**src/rtl/ascon_ctx_regs.sv**
```systemverilog
// Register-bus front end holding NUM_CTX independent 320-bit Ascon state contexts
// and sequencing one permutation run at a time. Optional IRQ: `define ASCON_CTX_REGS_IRQ_EN.
module ascon_ctx_regs #(
  parameter int  NUM_CTX = 2,
  parameter int  ADDR_W  = 12,
  localparam int CW      = (NUM_CTX > 1) ? $clog2(NUM_CTX) : 1
) (
  input  logic              clk_i,
  input  logic              rst_n_i,
  input  logic              reg_valid_i,
  input  logic              reg_write_i,
  input  logic [ADDR_W-1:0] reg_addr_i,
  input  logic [31:0]       reg_wdata_i,
  output logic              reg_ready_o,
  output logic [31:0]       reg_rdata_o,
  output logic              reg_error_o,
  output logic              start_o,
  output logic [CW-1:0]     ctx_o,
  output logic [4:0][63:0]  state_o,
  input  logic              finished_i,
  input  logic              update_state_i,
  input  logic [4:0][63:0]  state_i,
  output logic              irq_o
);

  typedef enum logic [1:0] {S_IDLE, S_START, S_RUN} fsm_t;
  typedef logic [4:0][63:0] state_t;

  localparam logic [ADDR_W-1:0] A_CTRL   = ADDR_W'(32'h000);
  localparam logic [ADDR_W-1:0] A_STATUS = ADDR_W'(32'h004);
  localparam logic [ADDR_W-1:0] A_IRQ_EN = ADDR_W'(32'h008);
  localparam logic [ADDR_W-1:0] A_WORDS  = ADDR_W'(32'h100);
  localparam logic [3:0]        NUM_CTX_L = 4'(NUM_CTX);

  fsm_t               state_q, state_nxt;
  state_t             ctx_mem [NUM_CTX];
  logic [NUM_CTX-1:0] done_q, done_nxt, done_set, done_clr;
  logic               err_q, err_nxt, err_set, err_clr;
  logic               irq_en_q, irq_en_we;
  logic               busy;

  logic               dec_err, start_req, word_we;
  logic [31:0]        rdata;

  // State-word address fields: offset into the 0x100 window, 64 bytes per context.
  logic [ADDR_W-1:0]  wd_off, wd_ctx_raw;
  logic [CW-1:0]      wd_ctx;
  logic [3:0]         wd_idx;
  logic [2:0]         wd_lane;
  logic               wd_half, word_ok;
  logic [CW-1:0]      ctrl_ctx;
  logic               ctrl_ctx_ok;

  assign busy        = (state_q != S_IDLE);
  assign wd_off      = reg_addr_i - A_WORDS;
  assign wd_ctx_raw  = wd_off >> 6;
  assign wd_ctx      = wd_ctx_raw[CW-1:0];
  assign wd_idx      = wd_off[5:2];
  assign wd_lane     = wd_idx[3:1];
  assign wd_half     = wd_idx[0];
  assign word_ok     = (wd_ctx_raw < ADDR_W'(NUM_CTX)) && (wd_idx <= 4'd9);
  assign ctrl_ctx    = reg_wdata_i[8 +: CW];
  assign ctrl_ctx_ok = ({1'b0, reg_wdata_i[10:8]} < NUM_CTX_L);

  // Bus decode: every request is answered in the cycle it is presented.
  always_comb begin
    // NOTE: every output of this block gets a default first so no path infers a latch.
    dec_err   = 1'b0;
    rdata     = '0;
    start_req = 1'b0;
    err_set   = 1'b0;
    err_clr   = 1'b0;
    done_clr  = '0;
    irq_en_we = 1'b0;
    word_we   = 1'b0;
    if (reg_valid_i) begin
      if (reg_addr_i[1:0] != 2'b00) begin
        dec_err = 1'b1;
      end else if (reg_addr_i == A_CTRL) begin
        if (reg_write_i && reg_wdata_i[0]) begin
          if (busy) begin
            dec_err = 1'b1;
            err_set = 1'b1;
          end else if (!ctrl_ctx_ok) begin
            dec_err = 1'b1;
          end else begin
            start_req = 1'b1;
          end
        end
      end else if (reg_addr_i == A_STATUS) begin
        if (reg_write_i) begin
          err_clr  = reg_wdata_i[1];
          done_clr = reg_wdata_i[16 +: NUM_CTX];
        end else begin
          rdata[0]              = busy;
          rdata[1]              = err_q;
          rdata[16 +: NUM_CTX]  = done_q;
        end
      end else if (reg_addr_i == A_IRQ_EN) begin
        if (reg_write_i) irq_en_we = 1'b1;
        else             rdata[0]  = irq_en_q;
      end else if (reg_addr_i >= A_WORDS) begin
        if (!word_ok) begin
          dec_err = 1'b1;
        end else if (reg_write_i) begin
          // The context under the core is read-only until the run finishes.
          if (busy && (wd_ctx == ctx_o)) dec_err = 1'b1;
          else                           word_we = 1'b1;
        end else begin
          rdata = wd_half ? ctx_mem[wd_ctx][wd_lane][63:32]
                          : ctx_mem[wd_ctx][wd_lane][31:0];
        end
      end else begin
        dec_err = 1'b1;
      end
    end
  end

  assign reg_ready_o = reg_valid_i;
  assign reg_rdata_o = rdata;
  assign reg_error_o = dec_err;

  always_comb begin
    state_nxt = state_q;
    unique case (state_q)
      S_IDLE:  if (start_req) state_nxt = S_START;
      S_START: state_nxt = S_RUN;
      S_RUN:   if (finished_i) state_nxt = S_IDLE;
      default: state_nxt = S_IDLE;
    endcase
  end

  assign start_o  = (state_q == S_START);
  assign done_set = ((state_q == S_RUN) && finished_i) ? (NUM_CTX'(1) << ctx_o) : '0;
  // Hardware set wins over a same-cycle W1C of the same bit.
  assign done_nxt = (done_q & ~done_clr) | done_set;
  assign err_nxt  = (err_q & ~err_clr) | err_set;
  assign state_o  = ctx_mem[ctx_o];

  always_ff @(posedge clk_i or negedge rst_n_i) begin
    if (!rst_n_i) begin
      state_q <= S_IDLE;
      ctx_o   <= '0;
      done_q  <= '0;
      err_q   <= 1'b0;
    end else begin
      state_q <= state_nxt;
      done_q  <= done_nxt;
      err_q   <= err_nxt;
      if (start_req) ctx_o <= ctrl_ctx;
    end
  end

  // NOTE: the context store is reset because software relies on reading zeros after reset.
  always_ff @(posedge clk_i or negedge rst_n_i) begin
    if (!rst_n_i) begin
      for (int c = 0; c < NUM_CTX; c++) ctx_mem[c] <= '0;
    end else begin
      if (word_we) begin
        if (wd_half) ctx_mem[wd_ctx][wd_lane][63:32] <= reg_wdata_i;
        else         ctx_mem[wd_ctx][wd_lane][31:0]  <= reg_wdata_i;
      end
      if ((state_q == S_RUN) && update_state_i) ctx_mem[ctx_o] <= state_i;
    end
  end

`ifdef ASCON_CTX_REGS_IRQ_EN
  logic irq_en_nxt, irq_q;

  assign irq_en_nxt = irq_en_we ? reg_wdata_i[0] : irq_en_q;

  // Built from next-state values so irq_o rises one cycle after the setting event.
  always_ff @(posedge clk_i or negedge rst_n_i) begin
    if (!rst_n_i) begin
      irq_en_q <= 1'b0;
      irq_q    <= 1'b0;
    end else begin
      irq_en_q <= irq_en_nxt;
      irq_q    <= irq_en_nxt & ((|done_nxt) | err_nxt);
    end
  end

  assign irq_o = irq_q;
`else
  logic unused_irq_en_we;

  assign unused_irq_en_we = irq_en_we;
  assign irq_en_q         = 1'b0;
  assign irq_o            = 1'b0;
`endif

endmodule

```
**config.mk**
```make
export PLATFORM = ihp-sg13g2
export DESIGN_NAME = ascon_ctx_regs
export DESIGN_NICKNAME = d
export VERILOG_FILES = /design/src/rtl/ascon_ctx_regs.sv
export SDC_FILE = /design/constraint.sdc
export NUM_CORES = 2
export LEC_CHECK = 0
export ABC_AREA = 1
export BUFFER_PORTS_ARGS = -buffer_cell sg13g2_buf_2
export CAP_MARGIN = 10
export CORE_MARGIN = 20
export CORE_UTILIZATION = 35
export DETAILED_ROUTE_END_ITERATION = 8
export PLACE_DENSITY = 0.56
export SLEW_MARGIN = 10
export SYNTH_ARGS = -nofsm -noshare
export SYNTH_HDL_FRONTEND = slang
export SYNTH_SLANG_ARGS = --single-unit
```
**constraint.sdc**
```tcl
create_clock -name clk_i -period 1.7 [get_ports clk_i]
set_input_delay 0.34 -clock clk_i [delete_from_list [all_inputs] [get_ports clk_i]]
set_output_delay 0.34 -clock clk_i [all_outputs]
set_load 0.01 [all_outputs]
```
# Word-level counts from Yosys, hierarchy flattened
# Cells that the tools add are included.
[totals]
regBits = 646
inputBits = 370
wordCells = 139
[op_classes]
n_addsub = 1
n_lt_le_gt_ge = 10
n_eq_ne = 7
shifts = 1
n_mux = 85
bitwise = 8
n_reduce_logical = 13
[ops]
columns = ["operator", "n"]
rows = [
  ["two-way mux 320 bit", 9],
  ["bitwise mux 640 bit", 3],
  ["two-way mux 640 bit", 3],
  ["demux 320 bit (select 1 bit)", 3],
  ["demux 64 bit (select 3 bit)", 2],
  ["two-way mux 32 bit", 8],
  ["binary-select mux 64 bit (select 3 bit)", 1],
  ["two-way mux 64 bit", 2],
  ["two-way mux 1 bit", 38],
  ["two-way mux 31 bit", 1],
  ["two-way mux 14 bit", 2],
  ["two-way mux 2 bit", 12],
  ["equality test 12 x 3 -> 1 bit, second input constant", 1],
  ["equality test 12 x 4 -> 1 bit, second input constant", 1],
  ["greater-or-equal comparator 12 x 9 -> 1 bit, second input constant", 1],
  ["logical NOT 12 bit", 1],
  ["subtractor 12 x 9 -> 12 bit, second input constant", 1],
  ["logical AND 1 bit", 8],
  ["< comparator 6 x 2 -> 1 bit, second input constant", 1],
  ["one-hot mux 2 bit (3 select lines)", 1],
  ["greater-or-equal comparator 2 bit, second input constant", 2],
  ["<= comparator 4 bit, second input constant", 1],
  ["< comparator 2 x 1 -> 1 bit, second input constant", 2],
  ["< comparator 3 x 4 -> 1 bit, second input constant", 1],
  ["17 further kinds", 20],
]

# Depth between registers and ports, before layout
[depth]
word_depth = 16
depth_mapped = 15
depth_no_buf = 10

# Least setup slack after synthesis
# OpenSTA, ideal clock, no wires.
[synth_timing]
kind = "input-to-output"
startpoint = "input reg_addr_i[5]"
endpoint = "output reg_rdata_o[20]"
arrival_ps = 1263
required_ps = 1360
slack_ps = 97
path_stages = 11
n_path_buf = 5
cell_sequence = "buf_4 -> nor2_1 -> buf_4 -> nand3_1 -> buf_1 -> buf_4 -> buf_4 -> nor2_1 -> nor4_1 -> nand3_1 -> nor2b_1"
[synth_between]
elab_chain_len = 16
[synth_rtl]
columns = ["element", "line_no", "rtl"]
rows = [
  ["start, declared", "12", "input logic [ADDR_W-1:0] reg_addr_i,"],
  ["subtractor 12 x 9 -> 12 bit", "55", "assign wd_off = reg_addr_i - A_WORDS;"],
  ["NOT 1 -> 2 bit (implied by the code)", "110, 111", ""],
  ["two-way mux 320 bit (implied by the code) (3 in a row)", "110, 111", ""],
  ["binary-select mux 64 bit (select 3 bit)", "110, 111", ""],
  ["two-way mux 64 bit (implied by the code)", "111", ": ctx_mem[wd_ctx][wd_lane][31:0];"],
  ["two-way mux 32 bit", "110", "rdata = wd_half ? ctx_mem[wd_ctx][wd_lane][63:32]"],
  ["two-way mux 32 bit", "105", "end else if (reg_write_i) begin"],
  ["two-way mux 32 bit", "103", "if (!word_ok) begin"],
  ["two-way mux 32 bit", "102", "end else if (reg_addr_i >= A_WORDS) begin"],
  ["two-way mux 31 bit", "99", "end else if (reg_addr_i == A_IRQ_EN) begin"],
  ["two-way mux 14 bit", "90", "end else if (reg_addr_i == A_STATUS) begin"],
  ["two-way mux 32 bit *", "79", "end else if (reg_addr_i == A_CTRL) begin"],
  ["two-way mux 32 bit *", "77", "if (reg_addr_i[1:0] != 2'b00) begin"],
  ["two-way mux 32 bit *", "76", "if (reg_valid_i) begin"],
  ["end, declared", "15", "output logic [31:0] reg_rdata_o,"],
]
# Mark *: on every way between the ends. The rest lies on a longest branch, timed or not. The select of a mux whose other input is x is not followed.

# Final worst setup path
[layout_timing]
startpoint = "input reg_addr_i[3]"
endpoint = "output reg_rdata_o[7]"
# The elaborated chain is that of the path after synthesis.

==> results.yml <==
die:
  core_mm2: 0.241
  die_area_mm2: 0.285
  ios: 727
  die_y_um: 534
  die_x_um: 534
  tapCellCount: 0
  rows: 129
  initial_core_util_pct: 35.4
route:
  route.detailed.drc: 0
  vias: 53339
  wl_metal4_um: 30000
  wire_per_inst_um: 42.1
  metal2Wirelength_um: 153000
  ant_nets: 0
  drt_iter0_markers: 4513
  drtPass1Iterations: 5
  metal3WireLength_um: 167000
  wl_um: 353000
  via_per_inst: 6.36
pwr:
  max-vdd-ir-drop_uv: 16000
  power.density_mw_per_mm2: 330
  power.leakage_nw: 8760
worst_setup_path:
  crit_path_max_fanout: 8
  path_cells: "buf_16, buf_16, nor2_2, nand3_1, buf_2, buf_16, buf_16, buf_16, o21ai_1, nor3_2, nand3_1, nand2_2, nor2b_2, buf_2"
  reg2reg_slack_ns: -0.09
  worst_r2r_path_depth: 18
  critPathRequiredTime_ns: 1.36
  critPathKind: "primary input to primary output"
  max_stage_delay_ns: 0.15
  rr_startpoint: "ctx_o"
  crit_slowest_cell: "nand3_1"
  arrival_ns: 1.76
  crit_path_end_kind: "primary output"
  r2r_end: "ctx_mem[229]"
  critPathLaunchType: "primary input"
  crit_path_frequent_cell: "buf_16"
timing:
  fin_crit_sh_pct: 123
  period_needed_ns: 2.10
  drv_slew: 0
  fin_skew_ns: 0.00932
  fin_ws_ns: -0.397
  worst_pin_slew_ns: 0.375
  fmax_ghz: 0.477
  relSlewSlack_pct: 85.0
  hold_viol: 0
  setup_viol: 727
  drv_fanout: 1
  rsz0062_at_grt: "true"
grt:
  antenna_found_initial: 8
  grt_pass1_vias: 50864
  grt_max_degree: 17
  grt_pass1_wl_um: 471000
  overflow: 0
  grt_use_total_pct: 15.3
layout:
  final_nets: 8734
  nFillCells: 14422
  drive_gt1_share_pct: 35.0
  final_cells: 8382
  areaGrowthSynthToFinish_pct: 35.0
  design_area_mm2: 0.115
  final_util_pct: 47.8
cts:
  root_buffer: "buf_16"
  htreeDepth: 4
  cts.sinks: 646
  clock_path_buffers: 3
  clk_pin_slew_ns: 0.03
  cts_buffers: 98
  clock_latency_ns: 0.37
  tritoncts: "built"
run:
  cap_viol_max_count: 0
yosys:
  yosysSeqAreaShare_pct: 37.1
  synthTopCellsByArea: "dfrbpq_1 37%, nor2_1 14%, nand3_1 8.0%"
  ys_warn_count: 1
  syn_area_mm2: 0.0853
  netlist.area_leader.share_pct: 37.1
  synth-main-ff-cell: "dfrbpq_1"
  synth_commonest_cells: "1639 x nor2_1, 756 x nand3_1, 753 x nand2_1"
  syn_inst: 6661
  ys_types: 29
  syn_nets: 7031
  synth_most_common_cell: "nor2_1"
  ys_seq_elements: 646
  yosysTopAreaCell: "dfrbpq_1"
  syn_avg_cell_area_um2: 12.8
placed_design:
  io_buffers: 725
  hpwl_um: 294000
  dpl_cell_area_mm2: 0.0980
  routabilityCongestion: 0.646
  dpl.cell_count: 8106
min_path:
  hold_end: "done_q[1]"
  hold_class: "primary input to flop"
  min-delay-start: "finished_i"
  min_path_cells: 3
status:
  status: "finished with violations"
  violations: "fanout limit, setup timing"
[worst max-delay path by stage]
stage / endpoint / start / depth (start not counted)
after floorplan: reg_rdata_o[20] / reg_addr_i[5] / 11
after global placement: reg_rdata_o[19] / reg_addr_i[4] / 14
after detailed placement: reg_rdata_o[19] / reg_addr_i[4] / 14
after CTS: reg_rdata_o[16] / reg_addr_i[3] / 14
after global routing: reg_rdata_o[7] / reg_addr_i[3] / 14
final: reg_rdata_o[7] / reg_addr_i[3] / 14
[routing by layer]
| metal | share of wire, % | track usage (%) | up-vias |
|---|---|---|---|
| Metal5 | 0.81 | 0.271 | - |
| Metal4 | 8.5 | 1.71 | 156 |
| Metal3 | 47 | 26.5 | 2957 |
| Metal2 | 43 | 33.3 | 25528 |
| Metal1 | - | - | 24698 |
[power breakdown]
part	switching, mW	internal [mW]
clock network	5.39	9.65
registers	0.0155	20.6
logic	1.51	0.821
[stage by stage]
stage | hold WS, ns | TNS (ns) | total power, mW | worst slack [ns]
2_1_floorplan | 0.268 | 0 | 21.4 | 0.0966
3_3_place_gp | 0.285 | -257.40 | 22.8 | -0.758
3_5_place_dp | 0.287 | -287.49 | 22.8 | -0.791
4_1_cts | 0.0951 | -36.36 | 37.7 | -0.377
5_1_grt | 0.103 | -91.31 | 38.6 | -0.455
6_report | 0.203 | -57.62 | 38.0 | -0.397
[cell usage in the layout, fill, tap and decap left out, types with 2 or more instances in the layout]
master / synthesis / layout
nor2_2: 564 / 678
inv_8: 0 / 6
antennanp: 0 / 4
buf_1: 167 / 534
mux2_2: 0 / 9
nand4_1: 54 / 54
nor3_2: 1 / 23
nor4_2: 0 / 37
dfrbpq_1: 646 / 645
nand3_1: 756 / 756
nor4_1: 60 / 23
nand2_2: 312 / 372
inv_2: 6 / 4
nor2_1: 1639 / 1525
buf_2: 194 / 948
nor3_1: 47 / 25
a221oi_1: 43 / 43
a22oi_1: 7 / 7
inv_4: 1 / 7
nor2b_1: 176 / 136
a21oi_2: 0 / 33
a21oi_1: 60 / 27
mux2_1: 36 / 27
buf_4: 31 / 177
inv_1: 631 / 621
buf_16: 60 / 331
nand2_1: 753 / 693
buf_8: 88 / 266
nor2b_2: 2 / 42
o21ai_1: 322 / 322
nand2b_1: 2 / 2
[critical path: cells and delay by family]
kind | cells | cell delay, ns
and+or+nand+nor | 6 | 0.64
AOI/OAI and AO/OA | 1 | 0.12
buffers and inverters | 7 | 0.64
[layout make-up]
| cell class | count | area (um2) | share of cell area (%) |
|---|---|---|---|
| multi-input combinational | 4836 | 43500 | 37.8 |
| sequential | 646 | 31600 | 27.5 |
| timing repair buffer | 2143 | 31200 | 27.1 |
| clock buffer | 113 | 5130 | 4.45 |
| inverter | 638 | 3620 | 3.15 |
| antenna | 4 | 21.8 | 0.0189 |
| clock inverter | 1 | 7.26 | 0.00631 |
| tie | 1 | 7.26 | 0.00631 |
[registers in the layout, summed over array words and instances, names as in the netlist]
name and flops:
state_q 2, done_q 2, ctx_mem 640, err_q 1, ctx_o 1
[cells by family after synthesis]
logic type      after synthesis  share of synthesized area [%]
compound gates              432                           4.88
xor+xnor                      1                         0.0170
buf+inv                    1178                           13.7
flops                       646                           37.1
mux                          36                          0.766
other cells                   1                        0.00851
simple gates               4367                           43.5
[what timing repair did]
item	in CTS	in global routing
setup buffers	99	110
pin swaps	207	231
gates resized for setup	596	631
setup endpoints to repair	478	906
hold buffers	0	0
Power figures use the tool's default switching activity.
